`src/rtl/dmem_arbiter_if.sv`:
```
// Request/response bundle between the two requesters, the arbiter and the
// shared data memory.
interface dmem_arbiter_if;
    logic        req0, req1;
    logic        we0, we1;
    logic [31:0] addr0, addr1;
    logic [31:0] wdata0, wdata1;
    logic [5:0]  opc0, opc1;
    logic        gnt0, gnt1;
    logic        done0, done1;
    logic [31:0] rdata0, rdata1;
    logic        err0, err1;
    logic [31:0] mem_address;
    logic [31:0] mem_write_data;
    logic [5:0]  mem_opcode;
    logic        mem_MemRead, mem_MemWrite;
    logic [31:0] mem_read_data;

    modport slave (
        input  req0, req1, we0, we1, addr0, addr1, wdata0, wdata1, opc0, opc1,
        input  mem_read_data,
        output gnt0, gnt1, done0, done1, rdata0, rdata1, err0, err1,
        output mem_address, mem_write_data, mem_opcode, mem_MemRead, mem_MemWrite
    );

    modport master (
        output req0, req1, we0, we1, addr0, addr1, wdata0, wdata1, opc0, opc1,
        output mem_read_data,
        input  gnt0, gnt1, done0, done1, rdata0, rdata1, err0, err1,
        input  mem_address, mem_write_data, mem_opcode, mem_MemRead, mem_MemWrite
    );
endinterface

```
`src/rtl/dmem_arbiter.sv`:
```
// Round-robin two-port arbiter for the shared data memory: latches one request,
// holds the memory strobes for MEM_LAT cycles, then pulses done to its owner.
module dmem_arbiter #(
    parameter int MEM_LAT   = 1,
    parameter int MEM_DEPTH = 256
) (
    input  logic          clk,
    input  logic          rst_n,
    dmem_arbiter_if.slave bus
);
    typedef enum logic [1:0] {IDLE, ACCESS, DONE} state_t;

    localparam logic [3:0]  CNT_INIT = 4'(MEM_LAT - 1);
    localparam logic [31:0] DEPTH    = 32'(MEM_DEPTH);

    state_t      state_q, state_d;
    logic        sel_q, last_q, we_q, err_q;
    logic [31:0] addr_q, wdata_q, rdata_q;
    logic [5:0]  opc_q;
    logic [3:0]  cnt_q;
    logic [1:0]  gnt_q;

    logic        any_req, win, win_we, win_err;
    logic [31:0] win_addr, win_wdata;
    logic [5:0]  win_opc;

    // On a tie the port that was not served last wins.
    always_comb begin
        any_req   = bus.req0 | bus.req1;
        win       = (bus.req0 & bus.req1) ? ~last_q : bus.req1;
        win_we    = win ? bus.we1    : bus.we0;
        win_addr  = win ? bus.addr1  : bus.addr0;
        win_wdata = win ? bus.wdata1 : bus.wdata0;
        win_opc   = win ? bus.opc1   : bus.opc0;
        win_err   = (win_addr >= DEPTH);
    end

    always_ff @(posedge clk or negedge rst_n) begin
        if (!rst_n) state_q <= IDLE;
        else        state_q <= state_d;
    end

    always_comb begin
        state_d            = state_q;
        bus.gnt0           = gnt_q[0];
        bus.gnt1           = gnt_q[1];
        bus.done0          = 1'b0;
        bus.done1          = 1'b0;
        bus.err0           = 1'b0;
        bus.err1           = 1'b0;
        bus.rdata0         = '0;
        bus.rdata1         = '0;
        bus.mem_address    = '0;
        bus.mem_write_data = '0;
        bus.mem_opcode     = '0;
        bus.mem_MemRead    = 1'b0;
        bus.mem_MemWrite   = 1'b0;
        unique case (state_q)
            IDLE: begin
                if (any_req) state_d = win_err ? DONE : ACCESS;
            end
            ACCESS: begin
                bus.mem_address    = addr_q;
                bus.mem_write_data = wdata_q;
                bus.mem_opcode     = opc_q;
                bus.mem_MemRead    = ~we_q;
                bus.mem_MemWrite   = we_q;
                if (cnt_q == '0) state_d = DONE;
            end
            DONE: begin
                state_d = IDLE;
                // Read data only for a successful read; errors and writes show 0.
                if (sel_q) begin
                    bus.done1  = 1'b1;
                    bus.err1   = err_q;
                    bus.rdata1 = (!we_q && !err_q) ? rdata_q : '0;
                end else begin
                    bus.done0  = 1'b1;
                    bus.err0   = err_q;
                    bus.rdata0 = (!we_q && !err_q) ? rdata_q : '0;
                end
            end
            default: state_d = IDLE;
        endcase
    end

    always_ff @(posedge clk or negedge rst_n) begin
        if (!rst_n) begin
            sel_q   <= 1'b0;
            last_q  <= 1'b1;
            we_q    <= 1'b0;
            err_q   <= 1'b0;
            addr_q  <= '0;
            wdata_q <= '0;
            rdata_q <= '0;
            opc_q   <= '0;
            cnt_q   <= '0;
            gnt_q   <= '0;
        end else begin
            gnt_q <= '0;
            unique case (state_q)
                IDLE: begin
                    if (any_req) begin
                        sel_q   <= win;
                        we_q    <= win_we;
                        addr_q  <= win_addr;
                        wdata_q <= win_wdata;
                        opc_q   <= win_opc;
                        err_q   <= win_err;
                        cnt_q   <= CNT_INIT;
                        gnt_q   <= win ? 2'b10 : 2'b01;
                    end
                end
                ACCESS: begin
                    cnt_q <= cnt_q - 4'd1;
                    if (cnt_q == '0 && !we_q) rdata_q <= bus.mem_read_data;
                end
                DONE: begin
                    last_q <= sel_q;
                    err_q  <= 1'b0;
                end
                default: ;
            endcase
        end
    end
endmodule

```
`src/flat_wrapper.sv`:
```
// flat-port wrapper written by rule: the top's interface ports become plain ports
module dmem_arbiter_flat 
#(
    parameter int MEM_LAT   = 1,
    parameter int MEM_DEPTH = 256
)
  (clk, rst_n, bus_req0, bus_req1, bus_we0, bus_we1, bus_addr0, bus_addr1, bus_wdata0, bus_wdata1, bus_opc0, bus_opc1, bus_mem_read_data, bus_gnt0, bus_gnt1, bus_done0, bus_done1, bus_rdata0, bus_rdata1, bus_err0, bus_err1, bus_mem_address, bus_mem_write_data, bus_mem_opcode, bus_mem_MemRead, bus_mem_MemWrite);
  dmem_arbiter_if bus_i ();
  input  logic clk;
  input  logic rst_n;
  input wire logic [$bits(bus_i.req0)-1:0] bus_req0;
  input wire logic [$bits(bus_i.req1)-1:0] bus_req1;
  input wire logic [$bits(bus_i.we0)-1:0] bus_we0;
  input wire logic [$bits(bus_i.we1)-1:0] bus_we1;
  input wire logic [$bits(bus_i.addr0)-1:0] bus_addr0;
  input wire logic [$bits(bus_i.addr1)-1:0] bus_addr1;
  input wire logic [$bits(bus_i.wdata0)-1:0] bus_wdata0;
  input wire logic [$bits(bus_i.wdata1)-1:0] bus_wdata1;
  input wire logic [$bits(bus_i.opc0)-1:0] bus_opc0;
  input wire logic [$bits(bus_i.opc1)-1:0] bus_opc1;
  input wire logic [$bits(bus_i.mem_read_data)-1:0] bus_mem_read_data;
  output wire logic [$bits(bus_i.gnt0)-1:0] bus_gnt0;
  output wire logic [$bits(bus_i.gnt1)-1:0] bus_gnt1;
  output wire logic [$bits(bus_i.done0)-1:0] bus_done0;
  output wire logic [$bits(bus_i.done1)-1:0] bus_done1;
  output wire logic [$bits(bus_i.rdata0)-1:0] bus_rdata0;
  output wire logic [$bits(bus_i.rdata1)-1:0] bus_rdata1;
  output wire logic [$bits(bus_i.err0)-1:0] bus_err0;
  output wire logic [$bits(bus_i.err1)-1:0] bus_err1;
  output wire logic [$bits(bus_i.mem_address)-1:0] bus_mem_address;
  output wire logic [$bits(bus_i.mem_write_data)-1:0] bus_mem_write_data;
  output wire logic [$bits(bus_i.mem_opcode)-1:0] bus_mem_opcode;
  output wire logic [$bits(bus_i.mem_MemRead)-1:0] bus_mem_MemRead;
  output wire logic [$bits(bus_i.mem_MemWrite)-1:0] bus_mem_MemWrite;
  assign bus_i.req0 = bus_req0;
  assign bus_i.req1 = bus_req1;
  assign bus_i.we0 = bus_we0;
  assign bus_i.we1 = bus_we1;
  assign bus_i.addr0 = bus_addr0;
  assign bus_i.addr1 = bus_addr1;
  assign bus_i.wdata0 = bus_wdata0;
  assign bus_i.wdata1 = bus_wdata1;
  assign bus_i.opc0 = bus_opc0;
  assign bus_i.opc1 = bus_opc1;
  assign bus_i.mem_read_data = bus_mem_read_data;
  assign bus_gnt0 = bus_i.gnt0;
  assign bus_gnt1 = bus_i.gnt1;
  assign bus_done0 = bus_i.done0;
  assign bus_done1 = bus_i.done1;
  assign bus_rdata0 = bus_i.rdata0;
  assign bus_rdata1 = bus_i.rdata1;
  assign bus_err0 = bus_i.err0;
  assign bus_err1 = bus_i.err1;
  assign bus_mem_address = bus_i.mem_address;
  assign bus_mem_write_data = bus_i.mem_write_data;
  assign bus_mem_opcode = bus_i.mem_opcode;
  assign bus_mem_MemRead = bus_i.mem_MemRead;
  assign bus_mem_MemWrite = bus_i.mem_MemWrite;
  dmem_arbiter #(.MEM_LAT(MEM_LAT), .MEM_DEPTH(MEM_DEPTH)) u_core (.clk(clk), .rst_n(rst_n), .bus(bus_i));
endmodule
```
`config.mk`:
```
export PLATFORM = asap7
export DESIGN_NAME = dmem_arbiter_flat
export DESIGN_NICKNAME = d
export VERILOG_FILES = /design/src/rtl/dmem_arbiter_if.sv /design/src/rtl/dmem_arbiter.sv /design/src/flat_wrapper.sv
export SDC_FILE = /design/constraint.sdc
export NUM_CORES = 1
export LEC_CHECK = 0
export ABC_AREA = 0
export BUFFER_PORTS_ARGS = -buffer_cell BUFx2_ASAP7_75t_R
export CORE_MARGIN = 1.2
export CORE_UTILIZATION = 53
export CORNER = TC
export CTS_CLUSTER_DIAMETER = 25
export DETAILED_ROUTE_END_ITERATION = 10
export PLACE_DENSITY = 0.83
export SYNTH_ARGS = -nofsm -noshare
export SYNTH_HDL_FRONTEND = slang
export SYNTH_SLANG_ARGS = --single-unit
export TNS_END_PERCENT = 1
```
`constraint.sdc`:
```
# times in ps, capacitances in fF
create_clock -name clk -period 680 [get_ports clk]
set_input_delay 68 -clock clk [delete_from_list [all_inputs] [get_ports clk]]
set_output_delay 68 -clock clk [all_outputs]
set_load 0.5 [all_outputs]
```
# [Word-level counts from Yosys, hierarchy flattened]
# Cells that the tools add are included.
[word_totals] reg_bits=114 memories=0 latchBits=0 mem_bits_ro=0 input_bits=178 output_inout_bits=142 ram_bits=0 elab_cells=68
[op_classes] mul=0 bitwise=4 n_eq_ne=4 reduce_logical=13 shifts=0 magnitude_cmp=1 n_div=0 n_addsub=1 n_mux=34
[ops] op="$mux W32" count=9
[ops] op="$ge A32 B9 Y1 const B" count=1
[ops] op="$mux W1" count=13
[ops] op="$mux W2" count=6
[ops] op="$mux W6" count=2
[ops] op="$reduce_and A2 Y1" count=5
[ops] op="$pmux W4 S2" count=1
[ops] op="$logic_not A4 Y1" count=1
[ops] op="$mux W4" count=1
[ops] op="$ne A2 B1 Y1 const B" count=2
[ops] op="$pmux W2 S2" count=1
[ops] op="$reduce_bool A2 Y1" count=2
[ops] op="$sub A4 B1 Y4 const B" count=1
[ops] op="$eq A2 B1 Y1 const B" count=1
[ops] op="$eq A2 B2 Y1 const B" count=1
[ops] op="$logic_and A1 B1 Y1" count=2
[ops] op="$logic_not A1 Y1" count=2
[ops] op="$logic_not A2 Y1" count=1
[ops] op="$not A1 Y1" count=2
[ops] op="$pmux W1 S2" count=1
[ops] op="$and A1 B1 Y1" count=1
[ops] op="$or A1 B1 Y1" count=1

# [Longest topological paths before layout]
# Gate-level depths: netlist (run 1).
[depth] ltp_word=7 mapped_depth=7 mapped_depth_nobuf=6

# [Worst setup path after synthesis (run 1)]
# Ideal clock, no wire load.
[synth_path] kind="flip-flop to output port" startpoint="register u_core.state_q[1]" endpoint="output bus_rdata1[10]" path_stages_with_launch=8 path_slack_ps=396.5 arrival_time_ps=215.5 required_time_ps=612.0 n_path_buf=3 cell_sequence="DFFASRHQNx1 > BUFx6f > INVx2 > NAND2x1 > OR4x1 > BUFx2 > BUFx3 > NOR2x1"
[synth_between] elab_chain_cells=2
[synth_rtl] item="start: declaration" line_no="dmem_arbiter.sv:16" rtl="state_t state_q, state_d;"
[synth_rtl] item="start signal: assignment" line_no="dmem_arbiter.sv:40" rtl="else state_q <= state_d;"
[synth_rtl] item="$eq A2 B2 Y1" line_no="dmem_arbiter.sv:58" rtl="unique case (state_q)"
[synth_rtl] item="$mux W32" line_no="dmem_arbiter.sv:58"
[synth_rtl] item="end: declaration" line_no="flat_wrapper.sv:27" rtl="output wire logic [$bits(bus_i.rdata1)-1:0] bus_rdata1;"
# No other way between the ends.

# [Worst setup path after layout (run 1)]
[layout_path] startpoint="register u_core.state_q[0]" endpoint="output bus_mem_write_data[25]"
[layout_between] elab_chain_cells=2
[layout_rtl] item="$eq A2 B1 Y1" line_no="dmem_arbiter.sv:58"
[layout_rtl] item="$mux W32" line_no="dmem_arbiter.sv:58"
[layout_rtl] item="end: declaration" line_no="flat_wrapper.sv:31" rtl="output wire logic [$bits(bus_i.mem_write_data)-1:0] bus_mem_write_data;"
# No other way between the ends.

==> results.py, run 1 <==
metrics = {
    "worst_setup_path": {
        "critPathBufInv": 3,
        "worst-path-max-fanout": 57,
        "critical_path.max_stage_delay_ps": 95,
        "worstPathArrival_ps": 452,
        "length_in_cells_of_the_worst_reg_to_reg_path": 4,
        "cp_data_required_time_ps": 612,
        "regToRegSetupSlack_ps": 258,
        "worst_setup_path_startpoint": "u_core.state_q[0]$_DFFE_PN0P_",
        "worstSetupStartpointType": "flip-flop",
        "worst_r2r_endpoint": "u_core.we_q$_DFFE_PN0P_",
        "path_depth": 5,
        "critPathKind": "flip-flop to output pin",
        "cp_slowest_cell": "DFFASRHQNx1",
        "r2r_start": "u_core.state_q[0]$_DFFE_PN0P_",
        "path_cells": "INVx2 > NAND2x1 > BUFx6f > NOR2x1 > BUFx2",
        "endpoint_kind": "output pin",
        "cp_top_family": "buffers and inverters",
    },
    "clocking": {
        "hold_buf_count_cts": 0,
        "clock-root-buffer": "BUFx4",
        "cts-buffers-inserted": 17,
        "ctsResizeCount": 0,
        "clock_tree_from_tritoncts": "done",
        "cts.sink_count": 114,
        "cts.repair_timing.setup_buffer_count": 0,
        "clock_latency_at_the_later_pin_of_the_worst_skew_pair_ps": 82,
        "clock_tree.htree_level_count": 4,
        "clkSlewWorstSetupHoldPaths_ps": 14,
        "cts_buffer_depth": 2,
    },
    "final_layout": {
        "drive_gt1_frac": 0.385,
        "number_of_inserted_diodes": 0,
        "fin_nets": 1216,
        "area_delta_synth_final_pct": 35.9,
        "layout.cells.non_filler": 1147,
    },
    "route": {
        "post_drt_wl_per_cell_um": 2.10,
        "avgViaCountPerCell": 6.65,
        "detailedRoute.firstIterationViolations": 290,
        "dr.pass1.iters": 4,
        "drc": 0,
        "detail_route.wirelength_um": 2410,
        "detailroute.via_count": 7629,
        "antenna_left": 0,
    },
    "sta": {
        "final.setup.tns_ps": 0,
        "relSlewSlack": 0.305,
        "finalWorstPathRequiredPeriod_ps": 520,
        "fmax_mhz": 1920,
        "final.setup_skew_ps": 4.90,
        "final.hold.worst_slack_ps": 6.81,
        "setup_violations": 0,
        "report.final.hold_viol_count": 0,
        "tightest_slew_ps": 222,
        "final_max_slew_viol_count": 0,
        "rsz0062_at_grt": "false",
        "timing.final.crit_share": 0.765,
    },
    "placement": {
        "numPortBuffers": 319,
        "gp_congestion": 0.591,
        "detailedPlacementHpwl_um": 1870,
        "placed_cells": 1115,
    },
    "power": {
        "p_leak_nw": 92.3,
        "comb_power_share": 0.186,
        "power.total_uw": 573,
        "worst_ir_drop_vdd_mv": 1.92,
        "share_clk_of_total_power": 0.426,
        "net-switching-power_uw": 171,
        "netSwitchingFraction": 0.298,
        "power_density_nw_per_um2": 4590,
        "seq_power_share": 0.388,
        "internal_power_uw": 403,
    },
    "floorplan": {
        "floorplan.rows": 48,
        "dieArea_um2": 243,
        "die-width_um": 15.6,
        "initial_core_util": 0.541,
        "core-area_um2": 170,
        "fp.dieH_um": 15.6,
        "top_level_ports": 320,
    },
    "synthesis": {
        "ys_seq_area_frac": 0.470,
        "syn_area_per_cell_um2": 0.146,
        "library_cell_with_the_largest_summed_area_after_synthesis": "DFFASRHQNx1",
        "netlist_area_um2": 92.0,
        "ys_ff_latch": 114,
        "syn-instance-count": 629,
        "yosysTopAreaCellShare": 0.470,
        "ys_top_cells_by_area": "DFFASRHQNx1, NOR2x1, AO221x1",
        "synthesis.yosys.warnings": 1,
        "yosysUniqueCellTypes": 29,
    },
    "hold_path": {
        "worst_hold_path_type": "input port to asynchronous set/reset pin",
    },
    "global_route": {
        "grt_first_pass_wirelength_um": 3670,
        "total_routing_usage_reported_by_global_routing": 0.119,
        "grt-ovfl-total": 0,
        "first_global_vias": 7180,
        "maximum_number_of_pins_on_one_net_before_global_route_repair": 65,
    },
    "status": {
        "run_status": "finished, final reports clean",
    },
    "run": {
        "max_cap_violations": 0,
    },
}
-- how the worst max path moves through the flow --
stage,to,slack (ps)
2_1_floorplan,bus_rdata1[10],396
3_3_place_gp,bus_mem_write_data[28],263
3_5_place_dp,bus_mem_write_data[25],260
4_1_cts,bus_mem_write_data[25],167
5_1_grt,bus_mem_write_data[25],144
6_report,bus_mem_write_data[25],160
-- power groups by stage --
stage / Clock (mW) / Sequential [mW] / Combinational, mW
finish: 0.244 / 0.222 / 0.107
floorplan: 0 / 0.220 / 0.0822
global placement: 0 / 0.225 / 0.105
detailed placement: 0 / 0.224 / 0.106
CTS: 0.246 / 0.222 / 0.106
global route: 0.254 / 0.224 / 0.112
-- per-stage QoR --
stage	setup slack [ps]	util	area, um^2
floorplan	396	-	96.9
global placement	263	0.702	119
detailed placement	260	0.702	119
CTS	167	0.735	125
global route	144	0.735	125
finish	160	0.735	125
-- cells by family (layout without fill, tap and decap cells) --
kind of cell / Yosys count / count (layout) / share of synthesized area
AND/OR/NAND/NOR: 284 / 284 / 0.277
AO/OA/AOI/OAI: 145 / 145 / 0.187
flip-flops: 114 / 114 / 0.470
buffers and inverters: 85 / 394 / 0.0659
other: 1 / 114 / 0.000476
-- sequential cells by signal (all words and copies together) (netlist names) --
signal	flops
u_core.addr_q	32
u_core.cnt_q	4
u_core.err_q	1
u_core.gnt_q	2
u_core.last_q	1
u_core.opc_q	6
u_core.rdata_q	32
u_core.sel_q	1
u_core.state_q	2
u_core.wdata_q	32
u_core.we_q	1
-- layout by cell type (no fill, tap or decap), drive strengths merged, types with 11 or more instances in the layout --
cell       instances
BUF              355
AO21              41
NOR2             215
DFFASRHQN        114
AO221             46
OA211             25
INV               39
AOI21             26
TIEHI            114
NAND2             32
OR4               11
-- synth_stat cells --
library cell	instances
OR2x6	1
AND2x4	1
OR5x1	3
INVx1	33
AND3x4	1
BUFx6f	8
NOR2x1	215
OAI21x1	4
BUFx3	16
AO22x1	1
INVx2	2
OR3x1	5
TIEHIx1	1
NAND3x1	1
AND3x1	7
AOI21x1	26
OA21x2	2
AND2x2	3
DFFASRHQNx1	114
BUFx2	25
BUFx4f	1
AO21x1	41
OR2x2	1
AO221x2	10
OA211x2	25
NAND2x1	32
AO221x1	36
OR4x1	11
AND4x1	3
-- per-layer routing --
metal | up-vias | track usage | wire [um]
M7 | - | 0 | 0
M6 | 0 | 0 | 0
M5 | 2 | 0.0740 | 242
M4 | 209 | 0.0601 | 337
M3 | 676 | 0.204 | 1040
M2 | 3912 | 0.255 | 796
M1 | 2830 | - | -
-- final cells by class --
cell class	instances	area (um^2)
Tie cell	114	4.99
Clock buffer	28	5.29
Fill cell	938	45.1
Clock inverter	4	0.335
Inverter	35	1.56
Multi-Input combinational cell	429	42.7
Sequential cell	114	43.2
Timing Repair Buffer	327	24.1
Tap cell	96	2.80
-- worst reg2reg max path, delay by kind of cell, from the launching register on --
| family | cells | stage delay (ps) |
|---|---|---|
| simple gates | 2 | 229 |
| flops | 1 | 95 |
| compound gates | 2 | 77 |
Note: power is estimated with default switching activity, not from simulation.
==> inputs of run 2 (changes only) <==
--- a/config.mk
+++ b/config.mk
@@ -8,11 +8,11 @@
 export ABC_AREA = 0
 export BUFFER_PORTS_ARGS = -buffer_cell BUFx2_ASAP7_75t_R
 export CORE_MARGIN = 1.2
-export CORE_UTILIZATION = 53
+export CORE_UTILIZATION = 49
 export CORNER = TC
 export CTS_CLUSTER_DIAMETER = 25
 export DETAILED_ROUTE_END_ITERATION = 10
-export PLACE_DENSITY = 0.83
+export PLACE_DENSITY = 0.78
 export SYNTH_ARGS = -nofsm -noshare
 export SYNTH_HDL_FRONTEND = slang
 export SYNTH_SLANG_ARGS = --single-unit
==> constraint.sdc (replaced) <==
# times in ps, capacitances in fF
create_clock -name clk -period 510 [get_ports clk]
set_input_delay 51 -clock clk [delete_from_list [all_inputs] [get_ports clk]]
set_output_delay 51 -clock clk [all_outputs]
set_load 0.5 [all_outputs]
==> run 2 against run 1 <==
Clock skew decreased by 0.35 ps. Critical path type unchanged. Worst setup slack got worse by 150 ps. Via count increased by 6.0%. Non-clock buffer count increased by 125. Routed wire length increased by 4.5%. Critical endpoint is now bus_mem_address[10]. Largest power group unchanged. Sequential power increased by 33%.
==> results.py, run 2 (same netlist as run 1, synthesis figures left out) <==
metrics = {
    "route": {
        "detailroute.via_count": 8085,
        "antenna_left": 0,
        "avgViaCountPerCell": 6.34,
        "detail_route.wirelength_um": 2520,
        "post_drt_wl_per_cell_um": 1.98,
        "detailedRoute.firstIterationViolations": 267,
        "drc": 0,
        "dr.pass1.iters": 4,
    },
    "power": {
        "net-switching-power_uw": 235,
        "power_density_nw_per_um2": 5790,
        "seq_power_share": 0.381,
        "p_leak_nw": 102,
        "share_clk_of_total_power": 0.387,
        "internal_power_uw": 542,
        "worst_ir_drop_vdd_mv": 2.46,
        "netSwitchingFraction": 0.303,
        "comb_power_share": 0.232,
    },
    "final_layout": {
        "fillers": 956,
        "area_delta_synth_final_pct": 45.9,
        "layout_top_registers": "u_core.addr_q (32), u_core.rdata_q (32), u_core.wdata_q (32)",
        "layout.cells.non_filler": 1275,
        "number_of_inserted_diodes": 0,
        "drive_gt1_frac": 0.450,
        "fin_nets": 1341,
        "layout_commonest_cell": "BUFx2",
        "layout.cells.most_common_list": "BUFx2, NOR2x1, DFFASRHQNx1, TIEHIx1, AO21x1",
    },
    "worst_setup_path": {
        "critical_path.max_stage_delay_ps": 96,
        "cp_top_family": "buffers and inverters",
        "worstPathArrival_ps": 448,
        "critPathKind": "flip-flop to output pin",
        "critPathBufInv": 3,
        "path_cells": "INVx2 > NAND2x1 > BUFx24 > NOR2x1 > BUFx2",
        "cp_data_required_time_ps": 459,
        "worstSetupStartpointType": "flip-flop",
        "cp_slowest_cell": "DFFASRHQNx1",
        "endpoint_kind": "output pin",
        "worst-path-max-fanout": 63,
    },
    "global_route": {
        "maximum_number_of_pins_on_one_net_before_global_route_repair": 74,
        "grt-ovfl-total": 0,
        "grt_first_pass_wirelength_um": 3860,
        "total_routing_usage_reported_by_global_routing": 0.115,
        "first_global_vias": 7688,
    },
    "floorplan": {
        "fp.dieH_um": 16.1,
        "die-width_um": 16.1,
        "dieArea_um2": 259,
        "floorplan.rows": 50,
        "core-area_um2": 184,
        "initial_core_util": 0.501,
        "top_level_ports": 320,
    },
    "sta": {
        "relSlewSlack": 0.130,
        "fmax_mhz": 2010,
        "finalWorstPathRequiredPeriod_ps": 499,
        "timing.final.crit_share": 0.978,
        "tightest_slew_ps": 278,
        "final.setup.tns_ps": 0,
        "setup_violations": 0,
        "final.hold.worst_slack_ps": 6.39,
        "final_max_slew_viol_count": 0,
        "final.setup_skew_ps": 4.55,
        "rsz0062_at_grt": "false",
        "report.final.hold_viol_count": 0,
    },
    "status": {
        "run_status": "finished, final reports clean",
    },
    "clocking": {
        "cts.sink_count": 114,
        "clock_tree.htree_level_count": 4,
        "cts_buffer_depth": 2,
        "clock_latency_at_the_later_pin_of_the_worst_skew_pair_ps": 82,
        "clock_tree_from_tritoncts": "done",
        "cts.repair_timing.setup_buffer_count": 0,
        "clkSlewWorstSetupHoldPaths_ps": 14,
        "clock-root-buffer": "BUFx4",
        "cts-buffers-inserted": 17,
    },
    "placement": {
        "numPortBuffers": 319,
        "gp_congestion": 0.584,
        "detailedPlacementHpwl_um": 1840,
        "placed_cells": 1119,
    },
    "run": {
        "max_cap_violations": 0,
    },
    "hold_path": {
        "worst_hold_path_type": "input port to flip-flop",
    },
}
==> run 2: cell count changes in the layout (fill, tap and decap cells not counted) <==
cell / previous run / this run
BUFx2: 320 / 445
BUFx10: 23 / 20
BUFx3: 6 / 4
BUFx24: 0 / 1
BUFx6f: 3 / 4
INVx3: 1 / 2
INVx4: 3 / 4
==> run 2: path summary, 6_finish.rpt <==
kind | from | to | slack, ps | cells after the start
hold reg to reg | u_core.addr_q[19]$_DFFE_PN0P_ | u_core.addr_q[19]$_DFFE_PN0P_ | 59 | 1
max in group asynchronous | rst_n | u_core.addr_q[8]$_DFFE_PN0P_ | 374 | 3
hold / removal | bus_mem_read_data[19] | u_core.rdata_q[19]$_DFFE_PN0P_ | 6 | 3
setup / recovery | u_core.state_q[0]$_DFFE_PN0P_ | bus_mem_address[10] | 11 | 5
min in group asynchronous | rst_n | u_core.opc_q[1]$_DFFE_PN0P_ | 11 | 2
setup reg to reg | u_core.state_q[0]$_DFFE_PN0P_ | u_core.rdata_q[9]$_DFFE_PN0P_ | 139 | 6
==> run 2: routing by layer <==
layer  GRT usage  routed length, um  up-vias
M1             -                  -     3079
M2         0.237                827     4120
M3         0.212               1120      675
M4        0.0578                333      209
M5        0.0671                235        2
M6             0                  0        0
M7             0                  0        -
==> run 2: final cells by class <==
cell class              count  area (um^2)  share of cell area
flip-flops and latches    114         43.2               0.322
well taps                 100         2.92              0.0217
repair buffers            452         33.7               0.251
clock buffers              25         4.68              0.0349
tie cells                 114         4.99              0.0372
clock inverters             6        0.496             0.00369
inverters                  35         1.56              0.0116
multi-input cells         429         42.7               0.318
==> run 2: tightest hold or removal path, delay by kind of cell <==
family / cells / cell delay, ps
compound gates: 1 / 19
buf+inv: 2 / 32
==> run 2: power by group through the flow <==
stage,clock (mW),combinational (mW),sequential [mW]
finish,0.301,0.180,0.296
CTS,0.304,0.178,0.296
floorplan,0,0.110,0.293
global route,0.313,0.189,0.298
detailed placement,0,0.142,0.299
global placement,0,0.141,0.299
==> run 2: stage by stage <==
step	instance area [um^2]	util	setup slack, ps	power, mW
after floorplan	96.9	-	243	0.402
after global placement	120	0.653	146	0.440
after detailed placement	120	0.653	140	0.441
after CTS	134	0.730	49.9	0.778
after global routing	134	0.730	8.34	0.800
final	134	0.730	11.4	0.777
==> run 2: what timing repair did <==
item,in CTS,in global routing
gates resized for setup,0,0
hold endpoints to repair,78,4
hold buffers,124,1
==> inputs of run 3 (changes only) <==
--- a/config.mk
+++ b/config.mk
@@ -7,7 +7,7 @@
 export LEC_CHECK = 0
 export ABC_AREA = 0
 export BUFFER_PORTS_ARGS = -buffer_cell BUFx2_ASAP7_75t_R
-export CORE_MARGIN = 1.2
+export CORE_MARGIN = 1
 export CORE_UTILIZATION = 49
 export CORNER = TC
 export CTS_CLUSTER_DIAMETER = 25
==> run 3 against run 2 <==
Flip-flop and latch count did not move. Total power down 0.50%. Global-route usage rose by 0.70 points. Critical path type unchanged. Largest cell class unchanged.
==> results.py, run 3 (same netlist as run 1, synthesis figures left out) <==
metrics = {
    "global_route": {
        "grt_first_pass_wirelength_um": 3860,
        "grt-ovfl-total": 0,
        "first_global_vias": 7835,
        "maximum_number_of_pins_on_one_net_before_global_route_repair": 75,
        "total_routing_usage_reported_by_global_routing": 0.122,
    },
    "placement": {
        "detailedPlacementHpwl_um": 1800,
        "preCtsSetupSlack_ps": 140,
        "numPortBuffers": 319,
        "gp_congestion": 0.595,
    },
    "final_layout": {
        "seq_area_um2": 43.2,
        "multiInputGateArea_um2": 42.7,
        "number_of_inserted_diodes": 0,
        "layout_commonest_cell": "BUFx2",
        "fin_nets": 1343,
        "drive_gt1_frac": 0.450,
        "fillers": 979,
        "area_delta_synth_final_pct": 45.4,
        "layout_top_registers": "u_core.addr_q (32), u_core.rdata_q (32), u_core.wdata_q (32)",
        "layout.cells.most_common_list": "BUFx2, NOR2x1, DFFASRHQNx1, TIEHIx1, AO21x1",
    },
    "floorplan": {
        "initial_core_util": 0.499,
        "fp.dieH_um": 15.7,
        "core-area_um2": 184,
        "top_level_ports": 320,
        "die-width_um": 15.7,
        "floorplan.rows": 50,
        "dieArea_um2": 247,
    },
    "route": {
        "avgViaCountPerCell": 6.47,
        "drc": 0,
        "detailroute.via_count": 8255,
        "detail_route.wirelength_um": 2500,
        "antenna_left": 0,
        "detailedRoute.firstIterationViolations": 352,
        "post_drt_wl_per_cell_um": 1.96,
        "dr.pass1.iters": 4,
    },
    "power": {
        "p_leak_nw": 100,
        "worst_ir_drop_vdd_mv": 2.53,
        "power.total_uw": 773,
        "power_density_nw_per_um2": 5780,
    },
    "sta": {
        "tightest_slew_ps": 291,
        "fmax_mhz": 2170,
        "rsz0062_at_grt": "false",
        "final.setup_skew_ps": 4.33,
        "report.final.hold_viol_count": 0,
        "timing.final.crit_share": 0.904,
        "setup_violations": 0,
        "relSlewSlack": 0.0900,
        "final.hold.worst_slack_ps": 2.22,
        "finalWorstPathRequiredPeriod_ps": 461,
        "fin_ws_ps": 48.8,
        "final.setup.tns_ps": 0,
        "final_max_slew_viol_count": 0,
    },
    "hold_path": {
        "worst_hold_path_type": "input port to asynchronous set/reset pin",
    },
    "worst_setup_path": {
        "cp_top_family": "buffers and inverters",
        "cp_slowest_cell": "DFFASRHQNx1",
        "worstPathArrival_ps": 410,
        "critical_path_capture_point": "bus_mem_address[7]",
        "critPathBufInv": 3,
        "worst-path-max-fanout": 18,
        "critical_path.max_stage_delay_ps": 96,
        "worst_setup_path_startpoint": "u_core.state_q[0]$_DFFE_PN0P_",
        "r2r_start": "u_core.state_q[0]$_DFFE_PN0P_",
        "path_depth": 5,
        "cp_data_required_time_ps": 459,
        "worstSetupStartpointType": "flip-flop",
        "path_cells": "INVx2 > NAND2x1 > BUFx3 > NOR2x1 > BUFx2",
        "critPathKind": "flip-flop to output pin",
        "worst_r2r_endpoint": "u_core.rdata_q[27]$_DFFE_PN0P_",
        "regToRegSetupSlack_ps": 143,
        "length_in_cells_of_the_worst_reg_to_reg_path": 6,
        "endpoint_kind": "output pin",
    },
    "run": {
        "max_cap_violations": 0,
    },
    "clocking": {
        "clock_tree_from_tritoncts": "done",
        "clock-root-buffer": "BUFx4",
        "clock_latency_at_the_later_pin_of_the_worst_skew_pair_ps": 82,
        "cts.sink_count": 114,
        "clock_tree.htree_level_count": 4,
        "cts.repair_timing.setup_buffer_count": 0,
        "clkSlewWorstSetupHoldPaths_ps": 13,
        "cts_buffer_depth": 2,
        "cts-buffers-inserted": 17,
        "ctsResizeCount": 0,
        "hold_buf_count_cts": 124,
    },
    "status": {
        "run_status": "finished, final reports clean",
    },
}
==> run 3: layer usage <==
layer	up-vias	wire length, um	GRT usage
M7	-	0	0
M6	0	0	0
M5	0	203	0.0580
M4	199	345	0.0598
M3	728	1140	0.229
M2	4247	817	0.259
M1	3081	-	-
==> run 3: how the worst min path moves through the flow <==
stage	from	to	slack, ps	cells after the start
floorplan	rst_n	u_core.last_q$_DFFE_PN1P_	24	0
global placement	u_core.addr_q[19]$_DFFE_PN0P_	u_core.addr_q[19]$_DFFE_PN0P_	59	1
detailed placement	u_core.addr_q[18]$_DFFE_PN0P_	u_core.addr_q[18]$_DFFE_PN0P_	60	1
CTS	bus_mem_read_data[21]	u_core.rdata_q[21]$_DFFE_PN0P_	4	3
global route	bus_mem_read_data[25]	u_core.rdata_q[25]$_DFFE_PN0P_	3	3
finish	rst_n	u_core.addr_q[0]$_DFFE_PN0P_	2	2
==> run 3: worst reg2reg max path, stage delays in order, from the launching register on <==
cell and delay, ps:
DFFASRHQNx1 96, INVx2 38, AND3x4 35, AND3x1 25
BUFx3 83, NOR2x1 54, AO21x1 29
==> run 3: report_power, final <==
| part | internal, mW | switching [mW] |
|---|---|---|
| clock network | 0.191 | 0.105 |
| registers | 0.256 | 0.0413 |
| logic | 0.0947 | 0.0846 |
| total | 0.542 | 0.231 |
==> run 3: through the flow <==
step,instances,area [um^2],utilization
after floorplan,742,96.9,-
after global placement,1121,120,0.649
after detailed placement,1121,120,0.649
after CTS,1274,134,0.725
after global routing,1275,134,0.725
final,1275,134,0.725
==> run 3: area by class of cell <==
class	instances	area share
clock inverters	3	0.00163
inverters	35	0.0117
multi-input cells	429	0.319
well taps	100	0.0218
tie cells	114	0.0373
clock buffers	26	0.0359
repair buffers	454	0.250
flip-flops and latches	114	0.323
